===== src/rtl/state_trace_fifo_pkg.sv =====
// Shared definitions for the state trace FIFO: core state encoding and
// record layout helpers.
package state_trace_fifo_pkg;

    localparam int unsigned STATE_W = 2;

    typedef enum logic [STATE_W-1:0] {
        ST_00 = 2'b00,
        ST_01 = 2'b01,
        ST_10 = 2'b10,
        ST_11 = 2'b11
    } core_state_e;

    // Record layout: {state, dwell}; dwell occupies the low CW bits.
    function automatic int unsigned ent_w(input int unsigned cw);
        return cw + STATE_W;
    endfunction

    function automatic int unsigned ent_state_lsb(input int unsigned cw);
        return cw;
    endfunction

    localparam int unsigned ENT_DWELL_LSB = 0;

endpackage


===== src/rtl/state_trace_fifo_if.sv =====
// Sample/read bus between the core-side host and the state trace FIFO.
interface state_trace_fifo_if
    import state_trace_fifo_pkg::*;
#(
    parameter int unsigned DEPTH = 8,
    parameter int unsigned CW    = 8
);
    logic                     clk_en;
    logic                     c1;
    logic                     c0;
    logic                     rd_ready;
    logic                     rd_valid;
    logic [STATE_W-1:0]       rd_state;
    logic [CW-1:0]            rd_dwell;
    logic [$clog2(DEPTH):0]   count;
    logic                     overflow;

    modport master (
        output clk_en, c1, c0, rd_ready,
        input  rd_valid, rd_state, rd_dwell, count, overflow
    );

    modport slave (
        input  clk_en, c1, c0, rd_ready,
        output rd_valid, rd_state, rd_dwell, count, overflow
    );
endinterface


===== src/rtl/state_trace_fifo_sync_fifo.sv =====
// Single-clock show-ahead FIFO; full/empty derived from the entry count.
module sync_fifo #(
    parameter int unsigned WIDTH = 10,
    parameter int unsigned DEPTH = 8
) (
    input  logic                     clk,
    input  logic                     reset,
    input  logic                     push,
    input  logic [WIDTH-1:0]         din,
    input  logic                     pop,
    output logic [WIDTH-1:0]         dout,
    output logic                     full,
    output logic                     empty,
    output logic [$clog2(DEPTH):0]   count
);
    localparam int unsigned AW    = $clog2(DEPTH);
    localparam int unsigned CNT_W = AW + 1;
    localparam logic [CNT_W-1:0] FULL_CNT = CNT_W'(DEPTH);

    logic [WIDTH-1:0] mem [DEPTH];
    logic [AW-1:0]    wr_ptr;
    logic [AW-1:0]    rd_ptr;
    logic             do_push;
    logic             do_pop;

    assign empty = (count == '0);
    assign full  = (count == FULL_CNT);
    // A pop in the same cycle frees a slot, so a push into a full FIFO is accepted.
    assign do_pop  = pop && !empty;
    assign do_push = push && (!full || do_pop);
    assign dout    = empty ? '0 : mem[rd_ptr];

    // Storage write; contents are don't-care while not counted.
    always_ff @(posedge clk) begin
        if (do_push) begin
            mem[wr_ptr] <= din;
        end
    end

    // Pointer and occupancy tracking; pointers wrap modulo DEPTH.
    always_ff @(posedge clk) begin
        if (reset) begin
            wr_ptr <= '0;
            rd_ptr <= '0;
            count  <= '0;
        end else begin
            if (do_push) wr_ptr <= wr_ptr + 1'b1;
            if (do_pop)  rd_ptr <= rd_ptr + 1'b1;
            case ({do_push, do_pop})
                2'b10:   count <= count + 1'b1;
                2'b01:   count <= count - 1'b1;
                default: count <= count;
            endcase
        end
    end
endmodule


===== src/rtl/state_trace_fifo.sv =====
// Core state dwell monitor: records {state, dwell} on every sampled state
// change into a show-ahead FIFO drained through a valid/ready port.
module state_trace_fifo
    import state_trace_fifo_pkg::*;
#(
    parameter int unsigned DEPTH = 8,
    parameter int unsigned CW    = 8
) (
    input  logic               clk,
    input  logic               reset,
    state_trace_fifo_if.slave  bus
);
    localparam int unsigned EW = ent_w(CW);

    core_state_e        cur_state;
    logic [CW-1:0]      dwell;
    logic               primed;
    logic               overflow;
    logic [STATE_W-1:0] s;
    logic               push_req;
    logic               pop_req;
    logic               full;
    logic               empty;
    logic [EW-1:0]      din;
    logic [EW-1:0]      dout;

    assign s        = {bus.c1, bus.c0};
    assign push_req = bus.clk_en && primed && (s != cur_state);
    assign pop_req  = !empty && bus.rd_ready;
    assign din      = {cur_state, dwell};

    // Sampler and saturating dwell counter for the currently open run.
    always_ff @(posedge clk) begin
        if (reset) begin
            cur_state <= ST_00;
            dwell     <= '0;
            primed    <= 1'b0;
        end else if (bus.clk_en) begin
            if (!primed) begin
                cur_state <= core_state_e'(s);
                dwell     <= CW'(1);
                primed    <= 1'b1;
            end else if (s == cur_state) begin
                if (dwell != '1) dwell <= dwell + 1'b1;
            end else begin
                cur_state <= core_state_e'(s);
                dwell     <= CW'(1);
            end
        end
    end

    // Sticky drop flag: push into a full FIFO with no concurrent pop.
    always_ff @(posedge clk) begin
        if (reset) begin
            overflow <= 1'b0;
        end else if (push_req && full && !pop_req) begin
            overflow <= 1'b1;
        end
    end

    sync_fifo #(
        .WIDTH (EW),
        .DEPTH (DEPTH)
    ) u_fifo (
        .clk   (clk),
        .reset (reset),
        .push  (push_req),
        .din   (din),
        .pop   (pop_req),
        .dout  (dout),
        .full  (full),
        .empty (empty),
        .count (bus.count)
    );

    assign bus.rd_valid = !empty;
    assign bus.rd_state = dout[ent_state_lsb(CW) +: STATE_W];
    assign bus.rd_dwell = dout[ENT_DWELL_LSB +: CW];
    assign bus.overflow = overflow;
endmodule


===== src/flat_wrapper.sv =====
// flat-port wrapper written by rule: the top's interface ports become plain ports
module state_trace_fifo_flat import state_trace_fifo_pkg::*;
#(
    parameter int unsigned DEPTH = 8,
    parameter int unsigned CW    = 8
)
  (clk, reset, bus_clk_en, bus_c1, bus_c0, bus_rd_ready, bus_rd_valid, bus_rd_state, bus_rd_dwell, bus_count, bus_overflow);
  state_trace_fifo_if #(.DEPTH(DEPTH), .CW(CW)) bus_i ();
  input  logic clk;
  input  logic reset;
  input wire logic [$bits(bus_i.clk_en)-1:0] bus_clk_en;
  input wire logic [$bits(bus_i.c1)-1:0] bus_c1;
  input wire logic [$bits(bus_i.c0)-1:0] bus_c0;
  input wire logic [$bits(bus_i.rd_ready)-1:0] bus_rd_ready;
  output wire logic [$bits(bus_i.rd_valid)-1:0] bus_rd_valid;
  output wire logic [$bits(bus_i.rd_state)-1:0] bus_rd_state;
  output wire logic [$bits(bus_i.rd_dwell)-1:0] bus_rd_dwell;
  output wire logic [$bits(bus_i.count)-1:0] bus_count;
  output wire logic [$bits(bus_i.overflow)-1:0] bus_overflow;
  assign bus_i.clk_en = bus_clk_en;
  assign bus_i.c1 = bus_c1;
  assign bus_i.c0 = bus_c0;
  assign bus_i.rd_ready = bus_rd_ready;
  assign bus_rd_valid = bus_i.rd_valid;
  assign bus_rd_state = bus_i.rd_state;
  assign bus_rd_dwell = bus_i.rd_dwell;
  assign bus_count = bus_i.count;
  assign bus_overflow = bus_i.overflow;
  state_trace_fifo #(.DEPTH(DEPTH), .CW(CW)) u_core (.clk(clk), .reset(reset), .bus(bus_i));
endmodule

===== config.mk =====
export PLATFORM = asap7
export DESIGN_NAME = state_trace_fifo_flat
export DESIGN_NICKNAME = d
export VERILOG_FILES = /design/src/rtl/state_trace_fifo_pkg.sv /design/src/rtl/state_trace_fifo_if.sv /design/src/rtl/state_trace_fifo_sync_fifo.sv /design/src/rtl/state_trace_fifo.sv /design/src/flat_wrapper.sv
export SDC_FILE = /design/constraint.sdc
export NUM_CORES = 1
export LEC_CHECK = 0
export BUFFER_PORTS_ARGS = -buffer_cell BUFx4_ASAP7_75t_R
export CELL_PAD_IN_SITES_DETAIL_PLACEMENT = 0
export CELL_PAD_IN_SITES_GLOBAL_PLACEMENT = 1
export CORE_MARGIN = 3
export CORE_UTILIZATION = 50
export CORNER = WC
export DETAILED_ROUTE_END_ITERATION = 8
export HOLD_SLACK_MARGIN = 2.0
export PLACE_DENSITY = 0.79
export SKIP_LAST_GASP = 1
export SLEW_MARGIN = 20
export SYNTH_ARGS = -nofsm -noshare
export SYNTH_HDL_FRONTEND = slang
export SYNTH_SLANG_ARGS = --single-unit

===== constraint.sdc =====
# times in ps, capacitances in fF
create_clock -name clk -period 540 [get_ports clk]
set_clock_uncertainty 15 [all_clocks]
set_input_delay 108 -clock clk [delete_from_list [all_inputs] [get_ports clk]]
set_output_delay 108 -clock clk [all_outputs]
set_load 0.5 [all_outputs]

### After elaboration in Yosys (flattened, before gate mapping)

Memories as Yosys holds them, arrays and structs flattened. A register that Yosys moved wholly into a read port is not among the register bits.
Cells that the tools add are included.

* register bits after elaboration: 22
* RAM bits: 80
* input port bits: 6
* output and inout port bits: 16
* logic and storage cells: 47
* memories: 1

* add/subtract/negate cells: 5
* eq/ne operators: 8
* mux-type cells: 11
* reduce and logical (&&, ||, !) cells: 15

Memories
* u_core.u_fifo.mem: words 8, width 10, rd ports 1, clocked after memory_dff 1, wr ports 1, RTL line state_trace_fifo_sync_fifo.sv:20 `logic [WIDTH-1:0] mem [DEPTH];`

Operators with widths (count)
* $mux W8: 3
* $mux W10: 1
* $add A8 B1 Y8 const B: 1
* $ne A8 B8 Y1 const B: 1
* $pmux W4 S2: 1
* $logic_and A1 B1 Y1: 7
* $add A3 B1 Y3 const B: 2
* $mux W3: 2
* $add A4 B1 Y4 const B: 1
* $eq A4 B4 Y1 const B: 1
* $logic_not A4 Y1: 1
* $mux W2: 2
* $reduce_and A2 Y1: 2
* $sub A4 B1 Y4 const B: 1
* $logic_not A1 Y1: 3
* $ne A3 B3 Y1 const B: 1
* $eq A2 B1 Y1 const B: 1
* $eq A2 B2 Y1: 1
* $eq A2 B2 Y1 const B: 1
* $mux W1: 2
* $ne A2 B2 Y1: 1
* $ne A2 B2 Y1 const B: 1
* $reduce_bool A2 Y1: 1
* $logic_or A1 B1 Y1: 1

### Longest topological paths before layout

Gate-level depths: netlist (run 1).

* depth in word-level cells: 8
* depth in mapped cells: 8
* mapped depth without buffers: 7

### Modules after synthesis

From an unflattened synthesis (run 1), not the netlist that was laid out.

* cells, all modules: 589
* area, all modules: 73.819 um2

Modules (own cells, without submodules)
* sync_fifo: times used 1, cells an instance 506, area an instance 63.729 um2, sequential area each 27.119 um2
* state_trace_fifo: times used 1, cells an instance 83, area an instance 10.089 um2, sequential area each 3.499 um2

### Worst setup path after synthesis (run 1)

No wires, ideal clock.

* kind: input -> register
* start: input port bus_clk_en
* end: register u_core.u_fifo.count[2]
* setup time: 9.1 ps
* arrival time: 460.5 ps
* required time: 515.9 ps
* setup slack: 55.4 ps
* stages on the path: 8
* path buffers: 2
* cell sequence: BUFx3 -> OA211x2 -> BUFx6f -> NOR2x1 -> FAx1 -> OA21x2 -> OA211x2 -> OR2x2

* cells in the longest elaborated chain, start to end: 5
* elaborated cells between the ends (all ways): 7
* those cells by class: eq/ne: 2; mux: 1; reduce/logical: 4

RTL lines
* start, declared: RTL line flat_wrapper.sv:11 `input wire logic [$bits(bus_i.clk_en)-1:0] bus_clk_en;`
* $logic_and A1 B1 Y1 * (2 in series): RTL line state_trace_fifo.sv:28 `assign push_req = bus.clk_en && primed && (s != cur_state);`
* $logic_and A1 B1 Y1 *: RTL line state_trace_fifo_sync_fifo.sv:30 `assign do_push = push && (!full || do_pop);`
* $eq A2 B1 Y1 or $eq A2 B2 Y1 (tied branches): RTL line state_trace_fifo_sync_fifo.sv:49 `case ({do_push, do_pop})`
* $pmux W4 S2 or $reduce_bool A2 Y1 (tied branches)
* end signal, assigned: RTL line state_trace_fifo_sync_fifo.sv:50 `2'b10: count <= count + 1'b1;`
* end signal, assigned: RTL line state_trace_fifo_sync_fifo.sv:51 `2'b01: count <= count - 1'b1;`
* end signal, assigned: RTL line state_trace_fifo_sync_fifo.sv:52 `default: count <= count;`
* end, declared: RTL line state_trace_fifo_sync_fifo.sv:14 `output logic [$clog2(DEPTH):0] count`

Every way passes the cells marked *; elsewhere a longest branch is shown, timed or not.
A chain may end at the register's enable or synchronous reset.

==> results of run 1 <==
[layout make-up]
class,instances,area (um^2),share of cell area [%]
timing repair buffer,45,4.51,5.56
sequential,105,30.6,37.8
clock buffer,14,1.63,2.01
tap,90,2.62,3.24
clock inverter,2,0.204,0.252
inverter,64,2.84,3.51
multi-input combinational,376,38.6,47.6
[flip-flops by register name, indices dropped and copies added, names as in the netlist, named ones only]
register,cells
u_core.cur_state,2
u_core.u_fifo.count,4
u_core.dwell,8
u_core.u_fifo.rd_ptr,3
u_core.primed,1
u_core.u_fifo.mem,80
u_core.u_fifo.wr_ptr,3
u_core.bus.overflow,1
[repair_timing]
| action | CTS | global route |
|---|---|---|
| resized for setup | 10 | 1 |
| pin swaps | 0 | 0 |
| setup endpoints to repair | 10 | 10 |
| setup buffers | 1 | 0 |
[path summary, 6_finish.rpt]
path / end / slack [ps] / cells past startpoint
max: bus_rd_dwell[7] / -63 / 6
max reg2reg: u_core.u_fifo.count[2] / 61 / 7
min: u_core.u_fifo.count[1] / 28 / 2
min reg2reg: u_core.u_fifo.mem[1][2] / 65 / 1
[stage by stage]
stage                     util (%)  hold WS [ps]  setup slack, ps  std cells  setup TNS [ps]
final                         54.0          27.9            -62.7        696            -564
after global routing          54.0          21.7            -77.4        696            -725
after CTS                     53.9          24.2            -59.1        696            -559
after detailed placement      52.5          66.4             32.8        679               0
after global placement        52.5          65.6             38.4        679               0
after floorplan                  -          63.9             55.4        604               0
[logic make-up after synthesis]
| group | synth area share [%] |
|---|---|
| AO/OA/AOI/OAI | 24.7 |
| XOR/XNOR | 1.49 |
| adder cells (fa/ha/maj) | 0.265 |
| buffers and inverters | 10.3 |
| flip-flops | 39.7 |
| AND/OR/NAND/NOR | 23.6 |
[critical path, stage by stage (launching register included)]
cell and delay, ps:
DFFHQNx2 107, BUFx12f 43, NAND2x1 19, OA211x2 57, OR3x1 43, OA211x2 56, BUFx4 42
[routing by layer]
layer  GRT usage [%]  vias up  wire length (um)
M7                 0        -                 0
M3              9.97      186               691
M5              1.40        0                25
M2              11.9     2749               603
M1                 -     1991                 -
M6                 0        0                 0
M4              1.65       22               123
[synth_stat cells (all sizes together)]
master / instances
DFFHQN: 105
OA21: 46
AO21: 27
AND3: 8
NOR2: 16
AOI211: 2
OA211: 44
AO211: 1
AND2: 44
AOI21: 47
NOR3: 1
OR3: 19
OR2: 5
AND4: 5
OR4: 9
INV: 64
AND5: 6
OA22: 1
XOR2: 3
OAI21: 2
BUF: 59
NAND2: 78
AO221: 3
FA: 1
NAND3: 1
XNOR2: 4
OR5: 3
[power groups by stage]
| stage | Sequential (W) | Combinational (W) | Clock, W |
|---|---|---|---|
| finish | 0.000248 | 0.000229 | 0.000104 |
| global route | 0.000249 | 0.000243 | 0.000110 |
| CTS | 0.000248 | 0.000232 | 0.000105 |
| detailed placement | 0.000255 | 0.000227 | 0 |
| global placement | 0.000255 | 0.000225 | 0 |
| floorplan | 0.000253 | 0.000185 | 0 |
==> results.yml, run 1 <==
synthesis:
  synth_cell_types: 33
  synth.net_count: 611
  yosysSeqAreaShare_pct: 39.7
  syn_area_um2: 77.2
  synth_top_area_share_pct: 39.7
  synthesis.instances: 604
  ys_ff_latch: 105
  synth.area.top_cells: "DFFHQNx1 40%, NAND2x1 8.8%, AOI21x1 7.1%"
  syn_area_per_cell_um2: 0.128
  synth_top_area_cell: "DFFHQNx1"
  synth-warning-count: 1
sta:
  rsz0062_at_grt: "yes"
  maxSlewHeadroom_pct: 42.6
  finalMaxSlewViolations: 0
  fin_ws_ps: -62.7
  period_share_pct: 112
  setup_viol_count_final: 10
  max_freq_mhz: 1660
  hold_violations: 0
  period_minus_slack_ps: 603
  worst_pin_slew_ps: 184
clock_tree:
  cts_buffer_depth: 2
  cts_hold_buf: 0
  cts_tree: "done"
  cts_buffers: 9
  htree_levels: 3
  insertion_delay_ps: 98
  cts.reportedPaths.clkPinSlew_ps: 46
  numClockSinks: 105
  clock-root-buffer: "BUFx4"
route:
  wl_per_cell_um: 2.07
  vias: 4948
  drt_iter0_drc: 114
  viasPerCell: 7.11
  drt_first_pass_iters: 4
  totalWireLength_um: 1440
  route.detailed.drc: 0
  ant_nets: 0
power_and_ir_drop:
  pwr-share-clk_pct: 17.9
  ir_worst_vdd_mv: 1.84
  p_seq_share_pct: 42.7
  power_switching_w: 0.000178
  p_leak_nw: 1080
  power_density_mw_per_mm2: 7150
  swShare_pct: 30.7
  intPower_w: 0.000401
  combPwrFrac_pct: 39.4
  totalPowerFinal_w: 0.000580
grt:
  gr-total-overflow: 0
  grt_pass1_wl_um: 2290
  grt_use_total_pct: 5.14
  grt_pass1_vias: 4510
  grt_start_max_net_pins: 41
hold_path:
  min_path_type: "in2reg"
  holdCritStartpoint: "reset"
worst_setup_path:
  critical_path_class: "reg2out"
  regToRegStartpoint: "u_core.u_fifo.count[1]"
  end_kind: "output pin"
  crit_path_max_fanout: 34
  required_ps: 417
  crit_arrival_ps: 480
  start_kind: "flop"
placement:
  post_dp_cell_area_um2: 78.8
  routabilityCongestion: 0.536
  portBuffers: 21
  dp_hpwl_um: 1020
floorplanning:
  coreArea_um2: 150
  rows: 45
  ios: 22
  die_w_um: 18.4
  die_h_um: 18.4
  die-area_um2: 339
  start_util_pct: 51.4
run_status:
  outcome: "finished, violations left"
  violations: "negative setup slack"
final_layout:
  final_common_cell: "DFFHQNx1"
  fill_cells: 775
  antenna-diode-count: 0
  fin_nets: 608
  final_area_um2: 81.1
  area_delta_synth_final_pct: 5.06
  drive_above_1_share_pct: 35.5
  mostFrequentLayoutCells: "103 x DFFHQNx1, 78 x NAND2x1, 61 x INVx1, 47 x AOI21x1, 46 x OA21x2"
flow_run:
  drv_cap: 0
No activity file was read; power rests on OpenSTA's default activity.
==> run 2: changes to the inputs <==
--- a/config.mk
+++ b/config.mk
@@ -14,6 +14,7 @@
 export DETAILED_ROUTE_END_ITERATION = 8
 export HOLD_SLACK_MARGIN = 2.0
 export PLACE_DENSITY = 0.79
+export RECOVER_POWER = 25
 export SKIP_LAST_GASP = 1
 export SLEW_MARGIN = 20
 export SYNTH_ARGS = -nofsm -noshare
==> run 2 against run 1 <==
- clock power barely moved
- largest power group unchanged
- sequential share of layout area is essentially flat
- highest routed layer unchanged
- global-route usage is the same
- first-iteration DRC count did not move
- routed wire length unchanged
- register-to-register slack barely moved
- hold slack improved by 7.0 ps
- the flow still finishes with violations (negative setup slack)
- core utilization is essentially flat
- flip-flop and latch count unchanged
- total power is essentially flat
- critical path depth stayed put
==> results.yml, run 2 (synthesized netlist as in run 1, its figures left out) <==
clock_tree:
  numClockSinks: 105
  htree_levels: 3
  cts_hold_buf: 0
  cts_tree: "done"
  cts.reportedPaths.clkPinSlew_ps: 46
  cts_buffers: 9
  cts_buffer_depth: 2
  insertion_delay_ps: 98
  clock-root-buffer: "BUFx4"
sta:
  max_freq_mhz: 1660
  fin_ws_ps: -62.7
  setup_viol_count_final: 10
  rsz0062_at_grt: "yes"
  finalMaxSlewViolations: 0
  period_share_pct: 112
  hold_violations: 0
  worst_pin_slew_ps: 184
  maxSlewHeadroom_pct: 42.6
  period_minus_slack_ps: 603
final_layout:
  ff_latch_area_um2: 30.6
  antenna-diode-count: 0
  fin_util_pct: 53.9
  max_flop_register: "u_core.u_fifo.mem"
  largest_register_ffs: 80
  mostFrequentLayoutCells: "103 x DFFHQNx1, 78 x NAND2x1, 62 x INVx1, 47 x AOI21x1, 46 x OA21x2"
  fill_cells: 776
  final_area_um2: 81.0
  multi_input_area_um2: 38.6
  area_delta_synth_final_pct: 5.01
  drive_above_1_share_pct: 35.3
  final_common_cell: "DFFHQNx1"
  top_regs: "u_core.u_fifo.mem x80, u_core.dwell x8, u_core.u_fifo.count x4"
  fin_nets: 608
grt:
  m2_usage_pct: 11.9
  m3_usage_pct: 9.97
  grt_pass1_wl_um: 2290
  grt_use_total_pct: 5.14
  grt_pass1_vias: 4510
  gr-total-overflow: 0
  grt_busiest_layer: "M2"
  m4_usage_pct: 1.65
  grt_start_max_net_pins: 41
worst_setup_path:
  end_kind: "output pin"
  rrSetupSlack_ps: 61
  cp_slowest_cell: "DFFHQNx2"
  regToRegStartpoint: "u_core.u_fifo.count[1]"
  cp_common_cell: "OA211x2"
  critical_path_class: "reg2out"
  critical-path-top-delay-family: "compound AO/OA/AOI/OAI gates"
  crit_chain: "BUFx12f, NAND2x1, OA211x2, OR3x1, OA211x2, BUFx4"
  crit_path_max_fanout: 34
  crit_end: "bus_rd_dwell[7]"
  r2r.worst_path.cells: 7
  max_stage_delay_ps: 107
  worst-path-buf-inv: 2
  crit_arrival_ps: 480
  start_kind: "flop"
  worstSetupPathDepth: 6
  required_ps: 417
  rr_endpoint: "u_core.u_fifo.count[2]"
floorplanning:
  die_h_um: 18.4
  ios: 22
  die-area_um2: 339
  start_util_pct: 51.4
  die_w_um: 18.4
  rows: 45
  coreArea_um2: 150
route:
  drt_iter0_drc: 114
  ant_nets: 0
  drt_first_pass_iters: 4
  route.detailed.drc: 0
  totalWireLength_um: 1440
  viasPerCell: 7.11
  vias: 4948
  wl_per_cell_um: 2.07
placement:
  dp_hpwl_um: 1020
  routabilityCongestion: 0.536
  post_dp_cell_area_um2: 78.8
  portBuffers: 21
power_and_ir_drop:
  power_density_mw_per_mm2: 7150
  p_leak_nw: 1070
  ir_worst_vdd_mv: 1.84
run_status:
  violations: "negative setup slack"
  outcome: "finished, violations left"
flow_run:
  drv_cap: 0
hold_path:
  min_path_type: "in2reg"
[run 2: changes by cell type in the layout (fill, tap and decap cells not counted)]
cell,change
INVx1,+1
INVx2,-1
BUFx4,-1
BUFx2,+1
[run 2: stage by stage]
stage                     setup TNS [ps]  hold WS (ps)  worst slack, ps  power [W]  cells
after global placement                 0          65.6             38.4   0.000480    679
after detailed placement               0          66.4             32.8   0.000483    679
after CTS                           -559          24.2            -59.1   0.000585    696
final                               -564          35.0            -62.7   0.000579    696
after floorplan                        0          63.9             55.4   0.000438    604
after global routing                -725          30.7            -77.4   0.000602    696
[run 2: layout make-up]
type / instances / area share, %
Multi-Input combinational cell: 376 / 47.7
Sequential cell: 105 / 37.8
Clock inverter: 2 / 0.252
Clock buffer: 14 / 2.02
Timing Repair Buffer: 45 / 5.52
Tap cell: 90 / 3.24
Inverter: 64 / 3.49
[run 2: worst min path at each step]
| stage | from | to | slack [ps] | depth (start not counted) |
|---|---|---|---|---|
| final | reset | u_core.u_fifo.count[1] | 35 | 2 |
| after floorplan | u_core.u_fifo.mem[2][8] | u_core.u_fifo.mem[2][8] | 64 | 1 |
| after detailed placement | u_core.u_fifo.mem[4][3] | u_core.u_fifo.mem[4][3] | 66 | 1 |
| after global placement | u_core.u_fifo.mem[2][4] | u_core.u_fifo.mem[2][4] | 66 | 1 |
| after CTS | reset | u_core.u_fifo.count[1] | 24 | 2 |
| after global routing | reset | u_core.u_fifo.count[1] | 31 | 2 |
[run 2: worst register-to-register path: stages (launching register included)]
cell and delay, ps:
DFFHQNx1 112, AND4x1 81, OR2x2 53, NOR2x1 30, FAx1 51, OA21x2 51, OA211x2 40, OR2x2 27
[run 2: timing repair]
item                       in CTS  in global routing
setup endpoints to repair      10                 10
gates resized for setup        10                  1
setup buffers                   1                  0
[run 2: power breakdown]
| part | switching (W) | internal [W] |
|---|---|---|
| clock | 0.0000592 | 0.0000443 |
| sequential | 0.0000197 | 0.000228 |
| combinational | 0.0000990 | 0.000129 |
| total | 0.000178 | 0.000401 |
[run 2: per-layer routing]
metal / wire length [um] / vias to the layer above
M1: - / 1991
M2: 604 / 2749
M3: 691 / 186
M4: 123 / 22
M5: 25 / 0
M6: 0 / 0
M7: 0 / -
==> run 3: changes to the inputs <==
--- a/config.mk
+++ b/config.mk
@@ -13,7 +13,7 @@
 export CORNER = WC
 export DETAILED_ROUTE_END_ITERATION = 8
 export HOLD_SLACK_MARGIN = 2.0
-export PLACE_DENSITY = 0.79
+export PLACE_DENSITY = 0.8
 export RECOVER_POWER = 25
 export SKIP_LAST_GASP = 1
 export SLEW_MARGIN = 20
==> run 3 against run 2 <==
- the run still ends with negative setup slack unresolved
- combinational power about the same
- core utilization increased by 0.51 points
- worst setup slack got worse by 1.8 ps
- design area increased by 0.95%
- critical endpoint is now bus_rd_state[0]
- largest power group unchanged
==> results.yml, run 3 (synthesized netlist as in run 1, its figures left out) <==
run_status:
  outcome: "finished, violations left"
  violations: "negative setup slack"
route:
  ant_nets: 0
  route.detailed.drc: 0
  drt_iter0_drc: 96
  viasPerCell: 7.15
  wl_m2_um: 653
  drt_first_pass_iters: 4
  totalWireLength_um: 1470
  dr_wl_m4_um: 111
  wl_per_cell_um: 2.10
  m3WireLength_um: 684
  vias: 4999
floorplanning:
  start_util_pct: 51.4
  die_w_um: 18.4
  rows: 45
  coreArea_um2: 150
  die-area_um2: 339
  die_h_um: 18.4
  ios: 22
sta:
  hold_ws_ps: 36.2
  finalMaxSlewViolations: 0
  maxSlewHeadroom_pct: 41.4
  fin_setup_tns_ps: -602
  period_share_pct: 112
  setup_viol_count_final: 10
  rsz0062_at_grt: "yes"
  fin_ws_ps: -64.5
  worst_pin_slew_ps: 188
  period_minus_slack_ps: 605
  hold_violations: 0
  max_freq_mhz: 1650
hold_path:
  min_path_type: "in2reg"
  holdCritStartpoint: "reset"
clock_tree:
  clock-root-buffer: "BUFx4"
  insertion_delay_ps: 97
  numClockSinks: 105
  cts.reportedPaths.clkPinSlew_ps: 43
  htree_levels: 3
  cts_tree: "done"
  cts_hold_buf: 0
  cts_buffer_depth: 2
  cts_buffers: 9
power_and_ir_drop:
  combPwrFrac_pct: 38.8
  p_seq_share_pct: 41.8
  p_leak_nw: 1090
  ir_worst_vdd_mv: 2.04
  swShare_pct: 29.6
  intPower_w: 0.000416
  pwr-share-clk_pct: 19.4
  power_switching_w: 0.000176
  power_density_mw_per_mm2: 7250
final_layout:
  drive_above_1_share_pct: 35.8
  area_delta_synth_final_pct: 6.01
  antenna-diode-count: 0
  final_common_cell: "DFFHQNx1"
  fill_cells: 806
  top_regs: "u_core.u_fifo.mem x80, u_core.dwell x8, u_core.u_fifo.count x4"
  mostFrequentLayoutCells: "103 x DFFHQNx1, 78 x NAND2x1, 61 x INVx1, 47 x AOI21x1, 46 x OA21x2"
  largest_register_ffs: 80
  fin_nets: 611
  max_flop_register: "u_core.u_fifo.mem"
worst_setup_path:
  end_kind: "output pin"
  critical_path_class: "reg2out"
  regToRegStartpoint: "u_core.u_fifo.count[1]"
  rrSetupSlack_ps: 55
  start_kind: "flop"
  crit_path_max_fanout: 18
  crit_arrival_ps: 482
  crit_end: "bus_rd_state[0]"
  r2r.worst_path.cells: 7
  rr_endpoint: "u_core.u_fifo.count[2]"
  required_ps: 417
placement:
  dp_hpwl_um: 1040
  portBuffers: 21
  routabilityCongestion: 0.554
grt:
  grt_use_total_pct: 5.12
  gr-total-overflow: 0
  grt_pass1_vias: 4481
  grt_pass1_wl_um: 2270
  grt_start_max_net_pins: 36
flow_run:
  drv_cap: 0
==> run 3: cell count changes in the layout (fill, tap and decap cells not counted), sizes merged <==
cell,change
BUF,+3
==> run 3: final cells by class <==
class	count	area [um^2]	share of cell area, %
Inverter	64	2.84	3.48
Clock inverter	2	0.146	0.178
Tap cell	90	2.62	3.21
Timing Repair Buffer	48	4.93	6.02
Multi-Input combinational cell	376	38.6	47.2
Sequential cell	105	30.6	37.5
Clock buffer	14	2.00	2.44
==> run 3: routing by layer <==
metal | part of all wire, % | track usage, %
M2 | 44 | 12.3
M6 | 0 | 0
M7 | 0 | 0
M3 | 46 | 9.65
M5 | 1.5 | 1.29
M4 | 7.5 | 1.56
==> run 3: how the worst min path moves through the flow <==
| stage | to | cells after the start |
|---|---|---|
| after floorplan | u_core.u_fifo.mem[2][8] | 1 |
| after global placement | u_core.u_fifo.mem[6][3] | 1 |
| after detailed placement | u_core.u_fifo.mem[1][8] | 1 |
| after CTS | u_core.dwell[2] | 2 |
| after global routing | u_core.dwell[2] | 2 |
| final | u_core.u_fifo.count[1] | 2 |
==> run 3: through the flow <==
step / total power [W] / area, um^2 / cells / setup WS, ps / util (%)
CTS: 0.000594 / 81.7 / 698 / -62.8 / 54.4
global route: 0.000614 / 81.8 / 699 / -78.7 / 54.4
detailed placement: 0.000479 / 78.7 / 677 / 14.2 / 52.4
global placement: 0.000476 / 78.7 / 677 / 23.6 / 52.4
finish: 0.000593 / 81.8 / 699 / -64.5 / 54.4
floorplan: 0.000438 / 77.2 / 604 / 55.4 / -
==> run 3: what timing repair did <==
| item | 4_1_cts | 5_1_grt |
|---|---|---|
| gates resized for setup | 10 | 4 |
| setup buffers | 3 | 0 |
| cloned | 2 | 1 |
| endpoints found under the setup margin | 11 | 11 |
==> run 3: power by group through the flow <==
stage / logic, W / clock network (W) / registers [W]
final: 0.000230 / 0.000115 / 0.000248
after global routing: 0.000244 / 0.000121 / 0.000249
after CTS: 0.000230 / 0.000116 / 0.000248
after detailed placement: 0.000222 / 0 / 0.000257
after global placement: 0.000220 / 0 / 0.000257
after floorplan: 0.000185 / 0 / 0.000253
==> run 3: critical path: stages (launching register included) <==
cell and delay, ps:
DFFHQNx2 114, BUFx12f 46, NAND2x1 17, OA211x2 56, OR3x1 52, OA211x2 57, BUFx4 41
